### src/rtl/oled_frame_streamer.sv
// Streams a page/column frame from a read/ack byte source out over OLED SPI pins.
// Define OLED_STREAM_TIMEOUT_EN to bound each ack wait to ACK_TIMEOUT cycles.
module oled_frame_streamer #(
  parameter int CLK_DIV     = 4,
  parameter int NUM_PAGES   = 8,
  parameter int NUM_COLUMNS = 128,
  parameter int ACK_TIMEOUT = 15
) (
  input  logic       clk,
  input  logic       reset,
  input  logic       start,
  output logic       busy,
  output logic       done,
  output logic       timeout_err,
  output logic       read,
  output logic [5:0] row_idx,
  output logic [6:0] column_idx,
  input  logic [7:0] data,
  input  logic       ack,
  output logic       pin_din,
  output logic       pin_clk,
  output logic       pin_cs,
  output logic       pin_dc
);

  localparam int DW = (CLK_DIV > 1) ? $clog2(CLK_DIV) : 1;
  localparam logic [DW-1:0] DIV_LAST = DW'(CLK_DIV - 1);
  localparam logic [5:0] ROW_LAST = 6'(NUM_PAGES - 1);
  localparam logic [6:0] COL_LAST = 7'(NUM_COLUMNS - 1);

  typedef enum logic [2:0] {
    IDLE,
    REQ,
    WAIT,
    SHIFT,
    DONE
  } state_t;

  state_t state, state_nxt;

  logic [DW-1:0] div_cnt;
  logic [2:0]    bit_cnt;
  logic          phase;
  logic [7:0]    shreg;
  logic          tick;
  logic          byte_end;
  logic          last_pos;
  logic          tmo;

  assign tick     = (div_cnt == DIV_LAST);
  assign byte_end = (state == SHIFT) && tick && phase
                    && (bit_cnt == 3'd7);
  assign last_pos = (row_idx == ROW_LAST)
                    && (column_idx == COL_LAST);

`ifdef OLED_STREAM_TIMEOUT_EN
  localparam int TW = $clog2(ACK_TIMEOUT + 1);
  localparam logic [TW-1:0] TMO_LAST = TW'(ACK_TIMEOUT - 1);

  logic [TW-1:0] tmo_cnt;
  logic          err;

  // fires on the last allowed WAIT cycle; a same-cycle ack wins
  assign tmo = (state == WAIT) && !ack && (tmo_cnt == TMO_LAST);

  always_ff @(posedge clk or posedge reset) begin
    if (reset) begin
      tmo_cnt <= '0;
      err     <= 1'b0;
    end else begin
      if (state != WAIT)
        tmo_cnt <= '0;
      else if (!tmo)
        tmo_cnt <= tmo_cnt + 1'b1;
      if (state == IDLE && start)
        err <= 1'b0;
      else if (tmo)
        err <= 1'b1;
    end
  end

  assign timeout_err = err;
`else
  assign tmo         = 1'b0;
  assign timeout_err = 1'b0;
`endif

  always_ff @(posedge clk or posedge reset) begin
    if (reset)
      state <= IDLE;
    else
      state <= state_nxt;
  end

  always_comb begin
    state_nxt = state;
    busy      = 1'b0;
    done      = 1'b0;
    read      = 1'b0;
    pin_cs    = 1'b1;
    pin_dc    = 1'b0;
    pin_clk   = 1'b0;
    pin_din   = 1'b0;
    unique case (state)
      IDLE: begin
        if (start)
          state_nxt = REQ;
      end
      REQ: begin
        busy      = 1'b1;
        read      = 1'b1;
        pin_cs    = 1'b0;
        pin_dc    = 1'b1;
        state_nxt = WAIT;
      end
      WAIT: begin
        busy   = 1'b1;
        pin_cs = 1'b0;
        pin_dc = 1'b1;
        if (ack || tmo)
          state_nxt = SHIFT;
      end
      SHIFT: begin
        busy    = 1'b1;
        pin_cs  = 1'b0;
        pin_dc  = 1'b1;
        pin_clk = phase;
        pin_din = shreg[7];
        if (byte_end)
          state_nxt = last_pos ? DONE : REQ;
      end
      DONE: begin
        done      = 1'b1;
        state_nxt = IDLE;
      end
      default: state_nxt = IDLE;
    endcase
  end

  always_ff @(posedge clk or posedge reset) begin
    if (reset) begin
      row_idx    <= '0;
      column_idx <= '0;
      shreg      <= '0;
      div_cnt    <= '0;
      bit_cnt    <= '0;
      phase      <= 1'b0;
    end else begin
      case (state)
        IDLE: begin
          if (start) begin
            row_idx    <= '0;
            column_idx <= '0;
          end
        end
        WAIT: begin
          if (ack)
            shreg <= data;
          else if (tmo)
            shreg <= 8'h00;
        end
        SHIFT: begin
          if (!tick) begin
            div_cnt <= div_cnt + 1'b1;
          end else begin
            div_cnt <= '0;
            phase   <= !phase;
            if (phase) begin
              shreg   <= {shreg[6:0], 1'b0};
              bit_cnt <= bit_cnt + 1'b1;
            end
            // column inner, page outer
            if (byte_end) begin
              if (column_idx == COL_LAST) begin
                column_idx <= '0;
                row_idx    <= (row_idx == ROW_LAST)
                              ? 6'd0 : row_idx + 6'd1;
              end else begin
                column_idx <= column_idx + 7'd1;
              end
            end
          end
        end
        default: begin
          div_cnt <= '0;
          bit_cnt <= '0;
          phase   <= 1'b0;
        end
      endcase
    end
  end

endmodule

### config.mk
export PLATFORM = asap7
export DESIGN_NAME = oled_frame_streamer
export DESIGN_NICKNAME = d
export VERILOG_FILES = /design/src/rtl/oled_frame_streamer.sv
export SDC_FILE = /design/constraint.sdc
export NUM_CORES = 1
export LEC_CHECK = 0
export ABC_AREA = 1
export CORE_MARGIN = 1.2
export CORE_UTILIZATION = 45
export CORNER = TC
export DETAILED_ROUTE_END_ITERATION = 8
export DONT_BUFFER_PORTS = 1
export HOLD_SLACK_MARGIN = 10.0
export SYNTH_ARGS = -nofsm -noshare
export SYNTH_HDL_FRONTEND = slang
export SYNTH_SLANG_ARGS = --single-unit
### constraint.sdc
# times in ps, capacitances in fF
create_clock -name clk -period 720 [get_ports clk]
set_input_delay 108 -clock clk [delete_from_list [all_inputs] [get_ports clk]]
set_output_delay 108 -clock clk [all_outputs]
set_load 3 [all_outputs]
==> results.cfg, run 1 <==
[floorplan]
row_count = 29
io_pins = 33
dieArea_sq_um = 110.6
core_area_sq_um = 63.00
initial_core_util_pct = 47.05
die_x_um = 10.52
die_h_um = 10.52

[yosys]
synth_top_cell_by_area = DFFASRHQNx1
ys_types = 28
synth_simple_gate_area_share_pct = 26.86
ys_warn_count = 1
syn_inst = 219
synth_compound_area_share_pct = 24.74
syn_area_sq_um = 29.64
synth_comb_area_leader = simple AND/OR/NAND/NOR gates
ys_ff_latch = 30
synthAdderAreaFrac_pct = 0
synth_top_area_share_pct = 38.37
synth_area_leaders = DFFASRHQNx1 (38%), OAI21x1 (15%), NOR2x1 (9.1%)
synth_seq_area_share_pct = 38.37
synth-xor-area-share_pct = 3.246
avgSynthCellArea_sq_um = 0.1353

[timing]
tightest_slew_ps = 144.0
drv_slew = 0
tns_ps = 0
period_share_pct = 54.99
clock.fmax_mhz = 2526
slew_headroom_pct = 55.01
rsz0062_at_grt = no
final-hold-violation-count = 0
fin_crit_ps = 395.9
holdWs_ps = 59.18
finClkSkew_ps = 4.199
setup_viol = 0

[clocking]
h-tree-depth = 2
cts.repair.resized = 0
numCtsBuffers = 5
clk_latency_ps = 51
hold_buffers = 0
cts_setup_buffers = 0
cts-root-buf = BUFx2
cts_tree = done
cts_sinks = 30
clock_path_buffers = 2
clk_pin_slew_ps = 30

[finish]
final_area_sq_um = 32.70
fill_cells = 359
n_antenna_cell = 0
fin_util_pct = 51.91
drive_above_1_share_pct = 14.52
fin_nets = 259
seqCellArea_sq_um = 11.37
area_delta_synth_final_pct = 10.33
multi_input_area_sq_um = 16.26

[drt]
dr.pass1.iters = 3
wl_um = 511
route.m4.wl_um = 50
vias = 1898
wl_per_cell_um = 1.670
drt-m2-wl_um = 204
detail_route.iter0.violations = 24
drc_errors = 0
wl_m3_um = 235
ant_nets = 0
routed_via_density = 6.203

[grt]
overflow = 0
m2_usage_pct = 13.78
grt_use_m4_pct = 3.033
track_usage_pct = 6.109
grtUsagem3_pct = 11.11
top_usage_layer = M2
grt_pass1_vias = 1766
grt_pass1_wl_um = 857
grt_max_degree = 31

[worst_setup_path]
crit_path_start = state[0]
critPathRequiredTime_ps = 612
worstSetupStartpointType = flop
endpoint_kind = output port
worst_ep_arrival_time_ps = 288
r2r-start = state[2]
crit_fanout = 12
crit_type = flop to output port

[hold_path]
worstHoldStart = data[0]
hp-class = input pin to flop

[power]
ir_drop_uv = 1600
p_leak_nw = 20.05
finalPower_mw = 0.2926
powerDensity_nw_per_um2 = 8946

[place]
dp_hpwl_um = 384
placed_area_sq_um = 31.89
port_buffers = 0
globalplace.congestion = 0.5398

[run]
cap_violations = 0

[outcome]
outcome = completed
## report_power, final
part | switching [mW] | internal, mW | leakage [nW]
sequential | 0.0208 | 0.0679 | 4.80
combinational | 0.111 | 0.0566 | 14.3
clock | 0.0174 | 0.0188 | 0.955
## cell type report
type / count / share of cell area (%)
flip-flops and latches: 30 / 34.77
well taps: 58 / 5.172
multi-input cells: 153 / 49.71
clock buffers: 8 / 2.497
tie cells: 31 / 4.146
inverters: 25 / 3.433
repair buffers: 1 / 0.2675
## cells in the final DEF (no fill, tap or decap), types with 2 or more instances in the layout
cell | Yosys | layout
OAI21x1 | 39 | 39
NOR2x1 | 31 | 31
DFFASRHQNx1 | 30 | 30
TIEHIx1 | 1 | 30
INVx1 | 23 | 23
NAND2x1 | 19 | 19
AO21x1 | 19 | 19
AOI21x1 | 6 | 6
AND2x2 | 6 | 6
BUFx2 | 5 | 6
OR3x1 | 5 | 5
NOR2x2 | 4 | 4
NOR3x1 | 4 | 4
XOR2x2 | 4 | 4
NAND2x2 | 3 | 3
OA21x2 | 3 | 3
AND3x1 | 3 | 3
INVx2 | 2 | 2
XNOR2x2 | 2 | 2
## flip-flops by register name, indices dropped and copies added (netlist names)
name / cells
state: 3
div_cnt: 2
row_idx: 6
bit_cnt: 3
column_idx: 7
phase: 1
shreg: 8
## layer usage
layer	share of wire, %	vias up
M6	0	0
M3	46	95
M2	40	1054
M7	0	-
M1	-	729
M4	9.8	20
M5	4.1	0
## cells by family (layout without fill, tap and decap cells)
logic type,after synthesis,count (layout)
DFF,30,30
xor gates and xnor gates,6,6
and+or+nand+nor,79,79
AOI/OAI and AO/OA,68,68
other,2,31
buffers and inverters,34,34
## final timing paths
| kind | to | slack (ps) | depth (start not counted) |
|---|---|---|---|
| worst min-delay path | shreg[0] | 59 | 2 |
| worst max-delay path | pin_clk | 324 | 3 |
| worst max register to register | column_idx[6] | 362 | 6 |
| max in group asynchronous | bit_cnt[0] | 624 | 2 |
| min in group asynchronous | shreg[2] | 69 | 2 |
| worst min register to register | div_cnt[1] | 64 | 1 |
## metrics by stage
stage	instances	worst slack [ps]
2_1_floorplan	248	408.8
3_3_place_gp	298	364.5
3_5_place_dp	298	359.8
4_1_cts	306	320.5
5_1_grt	306	308.0
6_report	306	324.1
## critical path, cell delays in order (launching register included)
cell	delay, ps
DFFASRHQNx1	97
NOR2x2	30
NAND2x1	64
NOR2x1	44
## synth_stat cells
| cell | n |
|---|---|
| AND2x2 | 6 |
| AND2x4 | 1 |
| AND3x1 | 3 |
| AND4x1 | 1 |
| AO21x1 | 19 |
| AOI21x1 | 6 |
| BUFx2 | 5 |
| BUFx3 | 2 |
| BUFx4f | 1 |
| BUFx6f | 1 |
| DFFASRHQNx1 | 30 |
| INVx1 | 23 |
| INVx2 | 2 |
| NAND2x1 | 19 |
| NAND2x2 | 3 |
| NAND3x1 | 1 |
| NOR2x1 | 31 |
| NOR2x2 | 4 |
| NOR3x1 | 4 |
| NOR3x2 | 1 |
| OA211x2 | 1 |
| OA21x2 | 3 |
| OAI21x1 | 39 |
| OR3x1 | 5 |
| TIEHIx1 | 1 |
| TIELOx1 | 1 |
| XNOR2x2 | 2 |
| XOR2x2 | 4 |
(Power assumes the default switching activity.)
==> inputs of run 2 (changes only) <==
--- a/config.mk
+++ b/config.mk
@@ -5,7 +5,7 @@
 export SDC_FILE = /design/constraint.sdc
 export NUM_CORES = 1
 export LEC_CHECK = 0
-export ABC_AREA = 1
+export ABC_AREA = 0
 export CORE_MARGIN = 1.2
 export CORE_UTILIZATION = 45
 export CORNER = TC
==> constraint.sdc (replaced) <==
# times in ps, capacitances in fF
create_clock -name clk -period 400 [get_ports clk]
set_input_delay 60 -clock clk [delete_from_list [all_inputs] [get_ports clk]]
set_output_delay 60 -clock clk [all_outputs]
set_load 3 [all_outputs]
==> results.cfg, run 2 <==
[outcome]
outcome = completed

[yosys]
ys_warn_count = 1
synth_simple_gate_area_share_pct = 24.93
synth_compound_area_share_pct = 23.89
ys_types = 26
synthTopCellsByCount = DFFASRHQNx1 (30), INVx1 (25), OA21x2 (16), NAND2x1 (13)
synth-xor-area-share_pct = 0
ys_async_sr_fraction_pct = 100.0
synth_top_area_share_pct = 42.74
synth_most_common_cell = DFFASRHQNx1
syn_area_sq_um = 26.61
synth_area_leaders = DFFASRHQNx1 (43%), OA21x2 (6.1%), OAI21x1 (4.4%)
synthFlopType = DFFASRHQNx1
ys_ff_latch = 30
synthAdderAreaFrac_pct = 0
synth_seq_area_share_pct = 42.74
avgSynthCellArea_sq_um = 0.1351
synth_top_cell_by_area = DFFASRHQNx1
syn_inst = 197
synth_comb_area_leader = simple AND/OR/NAND/NOR gates

[timing]
tightest_slew_ps = 253.6
holdWs_ps = 17.64
drv_slew = 0
tns_ps = 0
period_share_pct = 89.53
final-hold-violation-count = 0
slew_headroom_pct = 20.76
fin_ws_ps = 41.89
clock.fmax_mhz = 2792
rsz0062_at_grt = no
setup_viol = 0
fin_crit_ps = 358.1
finClkSkew_ps = 5.288

[power]
p_sw_mw = 0.2074
pwr-share-clk_pct = 14.4
powerDensity_nw_per_um2 = 15820
p_leak_nw = 18.88
ir_drop_uv = 3063
swShare_pct = 44.60
seqPwrFrac_pct = 33.4
intPower_mw = 0.2577
combinationalPowerShare_pct = 52.2

[place]
dp_hpwl_um = 377.9
port_buffers = 0
pre_cts_ws_ps = 80.50
globalplace.congestion = 0.5080

[floorplan]
row_count = 27
dieArea_sq_um = 101.8
io_pins = 33
core_area_sq_um = 55.51
initial_core_util_pct = 47.94
die_h_um = 10.09
die_x_um = 10.09

[clocking]
cts.repair.resized = 0
h-tree-depth = 2
cts_setup_buffers = 0
hold_buffers = 0
cts-root-buf = BUFx2
numCtsBuffers = 5
cts_tree = done
clk_pin_slew_ps = 33
cts_sinks = 30
clk_latency_ps = 52
clock_path_buffers = 2

[drt]
vias = 1809
ant_nets = 0
wl_um = 494
wl_per_cell_um = 1.771
drc_errors = 0
detail_route.iter0.violations = 50
dr.pass1.iters = 2
routed_via_density = 6.484

[worst_setup_path]
crit_type = flop to output port
worst_ep_arrival_time_ps = 298
worstSetupStartpointType = flop
endpoint_kind = output port
crit_fanout = 20
critPathRequiredTime_ps = 340

[grt]
overflow = 0
grt_pass1_wl_um = 825
grt_pass1_vias = 1707
grt_max_degree = 31
track_usage_pct = 6.347

[hold_path]
hp-class = input pin to flop

[run]
cap_violations = 0

[finish]
largest_reg_flops = 8
reg_top3 = shreg (8), column_idx (7), row_idx (6)
final_cell_mix = DFFASRHQNx1 (30), TIEHIx1 (30), INVx1 (25)
n_antenna_cell = 0
drive_above_1_share_pct = 25.33
top_register = shreg
fin_nets = 236
area_delta_synth_final_pct = 10.52
run 2: cell types whose count changed after synthesis, moves of 5 or more:
cell | before | now
OR4x1 | 0 | 5
AO21x1 | 19 | 6
OR3x1 | 5 | 12
NOR2x1 | 31 | 12
OA211x2 | 1 | 9
OR2x2 | 0 | 8
OAI21x1 | 39 | 10
NAND2x1 | 19 | 13
OA21x2 | 3 | 16
AND3x1 | 3 | 10
run 2: cell families (layout without fill, tap and decap cells):
kind of cell	count (synthesis)	count (layout)
compound gates	57	57
other cells	2	31
simple gates	72	72
flops	30	30
buf+inv	36	35
run 2: power by group through the flow:
stage	Sequential, mW	Clock, mW	Combinational, mW
after CTS	0.156	0.0683	0.245
after global placement	0.157	0	0.242
final	0.155	0.0671	0.243
after global routing	0.158	0.0709	0.257
after floorplan	0.147	0	0.249
after detailed placement	0.158	0	0.244
run 2: critical path: stages (launching register included):
cell and delay (ps):
DFFASRHQNx1 99, NOR2x2 37, NAND2x1 29, BUFx3 47, NOR2x1 32
run 2: worst paths after layout:
| path | endpoint | slack [ps] | cells after the start | startpoint |
|---|---|---|---|---|
| max in group asynchronous | row_idx[1] | 307 | 1 | reset |
| max reg2reg | row_idx[4] | 76 | 5 | state[1] |
| min in group asynchronous | shreg[7] | 52 | 1 | reset |
| max | pin_din | 42 | 4 | state[1] |
| min | shreg[0] | 18 | 2 | data[0] |
| min reg2reg | shreg[5] | 55 | 1 | shreg[5] |
run 2: metrics by stage:
step                instance area [sq um]  power (mW)  cells  utilization, %
floorplan                           27.88      0.3956    226               -
CTS                                 29.41      0.4687    279           52.98
finish                              29.41      0.4651    279           52.98
global placement                    28.56      0.3984    271           51.46
detailed placement                  28.56      0.4024    271           51.46
global route                        29.41      0.4862    279           52.98
run 2: layer usage:
layer	GRT usage (%)	routed length, um
M2	13.79	180
M5	2.177	24
M3	12.20	239
M6	0	0
M7	0	0
M4	2.984	49
run 2: area by class of cell:
cell class / instances / area [sq um]
Multi-Input combinational cell: 129 / 12.99
Clock buffer: 7 / 0.7727
Timing Repair Buffer: 2 / 0.1750
Fill cell: 318 / 26.10
Tap cell: 54 / 1.575
Inverter: 25 / 1.094
Clock inverter: 1 / 0.07290
Tie cell: 31 / 1.356
Sequential cell: 30 / 11.37
==> inputs of run 3 (changes only) <==
--- a/config.mk
+++ b/config.mk
@@ -6,6 +6,7 @@
 export NUM_CORES = 1
 export LEC_CHECK = 0
 export ABC_AREA = 0
+export CORE_ASPECT_RATIO = 1.2
 export CORE_MARGIN = 1.2
 export CORE_UTILIZATION = 45
 export CORNER = TC
==> results.cfg, run 3 (synthesized netlist as in run 2, its figures left out) <==
[drt]
detail_route.iter0.violations = 18
routed_via_density = 6.386
ant_nets = 0
drc_errors = 0
vias = 1820
wl_per_cell_um = 1.712
dr.pass1.iters = 2
wl_um = 488

[worst_setup_path]
endpoint_kind = output port
r2r-start = state[1]
worst-path-stages = 4
r2r-end = row_idx[4]
crit_path_start = state[1]
ff2ff_path_depth = 5
path_buf_inv = 1
crit_path_end = pin_clk
cp_top_family = simple AND/OR/NAND/NOR gates
worstSetupStartpointType = flop
critPathRequiredTime_ps = 340
worst_ep_arrival_time_ps = 304
worst_path_largest_cell_delay_ps = 98
rrSetupSlack_ps = 74
path_cells = NOR2x2, NAND2x1, BUFx3, NOR2x1
critPathSlowestCell = DFFASRHQNx1
crit_type = flop to output port
crit_fanout = 20

[floorplan]
die_x_um = 9.419
dieArea_sq_um = 101.9
io_pins = 33
row_count = 30
core_area_sq_um = 56.42
initial_core_util_pct = 47.16
die_h_um = 10.82

[grt]
grt_pass1_vias = 1722
grt_pass1_wl_um = 813
grt_max_degree = 31
overflow = 0
track_usage_pct = 6.187

[clocking]
clock_path_buffers = 2
numCtsBuffers = 5
clk_pin_slew_ps = 32
cts-root-buf = BUFx2
h-tree-depth = 2
cts.repair.resized = 0
cts_setup_buffers = 0
hold_buffers = 0
cts_sinks = 30
clk_latency_ps = 51
cts_tree = done

[finish]
largest_reg_flops = 8
final_cell_mix = DFFASRHQNx1 (30), TIEHIx1 (30), INVx1 (25)
fin_nets = 236
drive_above_1_share_pct = 25.33
top_register = shreg
n_antenna_cell = 0
area_delta_synth_final_pct = 11.18
fin_cells = 285
reg_top3 = shreg (8), column_idx (7), row_idx (6)

[power]
finalPower_mw = 0.4664
seqPwrFrac_pct = 33.3
powerDensity_nw_per_um2 = 15770
p_leak_nw = 18.88
intPower_mw = 0.2577
p_sw_mw = 0.2087
combinationalPowerShare_pct = 52.2
swShare_pct = 44.74
pwr-share-clk_pct = 14.5
ir_drop_uv = 3141

[timing]
fin_crit_ps = 364.2
final-hold-violation-count = 0
rsz0062_at_grt = no
tns_ps = 0
drv_slew = 0
fin_ws_ps = 35.77
clock.fmax_mhz = 2746
tightest_slew_ps = 252.1
period_share_pct = 91.06
finClkSkew_ps = 4.003
setup_viol = 0
slew_headroom_pct = 21.22

[place]
dp_hpwl_um = 376
dp.cells = 277
pre_cts_ws_ps = 79.54
port_buffers = 0
globalplace.congestion = 0.5137

[hold_path]
worstHoldStart = data[0]
hp-class = input pin to flop

[outcome]
outcome = completed

[run]
cap_violations = 0
## run 3: layer usage
metal | global-route usage [%] | vias up | wire, um
M7 | 0 | - | 0
M3 | 12.29 | 89 | 244
M1 | - | 686 | -
M2 | 12.84 | 1026 | 178
M5 | 2.045 | 0 | 18
M6 | 0 | 0 | 0
M4 | 3.017 | 19 | 47
## run 3: worst min-delay path by stage
stage	endpoint	slack, ps	cells past startpoint
2_1_floorplan	shreg[1]	55	1
3_3_place_gp	shreg[6]	57	1
3_5_place_dp	shreg[2]	57	1
4_1_cts	shreg[0]	19	2
6_report	shreg[0]	19	2
5_1_grt	shreg[0]	16	2
## run 3: final cells by class
cell class | instances | area (sq um)
Sequential cell | 30 | 11.37
Multi-Input combinational cell | 129 | 12.99
Clock inverter | 1 | 0.07290
Tie cell | 31 | 1.356
Clock buffer | 7 | 0.7727
Tap cell | 60 | 1.750
Timing Repair Buffer | 2 | 0.1750
Fill cell | 336 | 26.84
Inverter | 25 | 1.094
## run 3: stage by stage
step	hold slack (ps)	util, %	cell area, sq um
after floorplan	55.05	-	27.88
after global placement	56.67	50.93	28.74
after detailed placement	57.11	50.93	28.74
after CTS	18.52	52.43	29.58
after global routing	15.71	52.43	29.58
final	18.77	52.43	29.58
## run 3: power groups by stage
stage / Combinational (mW) / Clock (mW) / Sequential (mW)
CTS: 0.246 / 0.0682 / 0.155
detailed placement: 0.245 / 0 / 0.158
floorplan: 0.249 / 0 / 0.147
global route: 0.258 / 0.0708 / 0.158
global placement: 0.242 / 0 / 0.157
finish: 0.244 / 0.0676 / 0.155
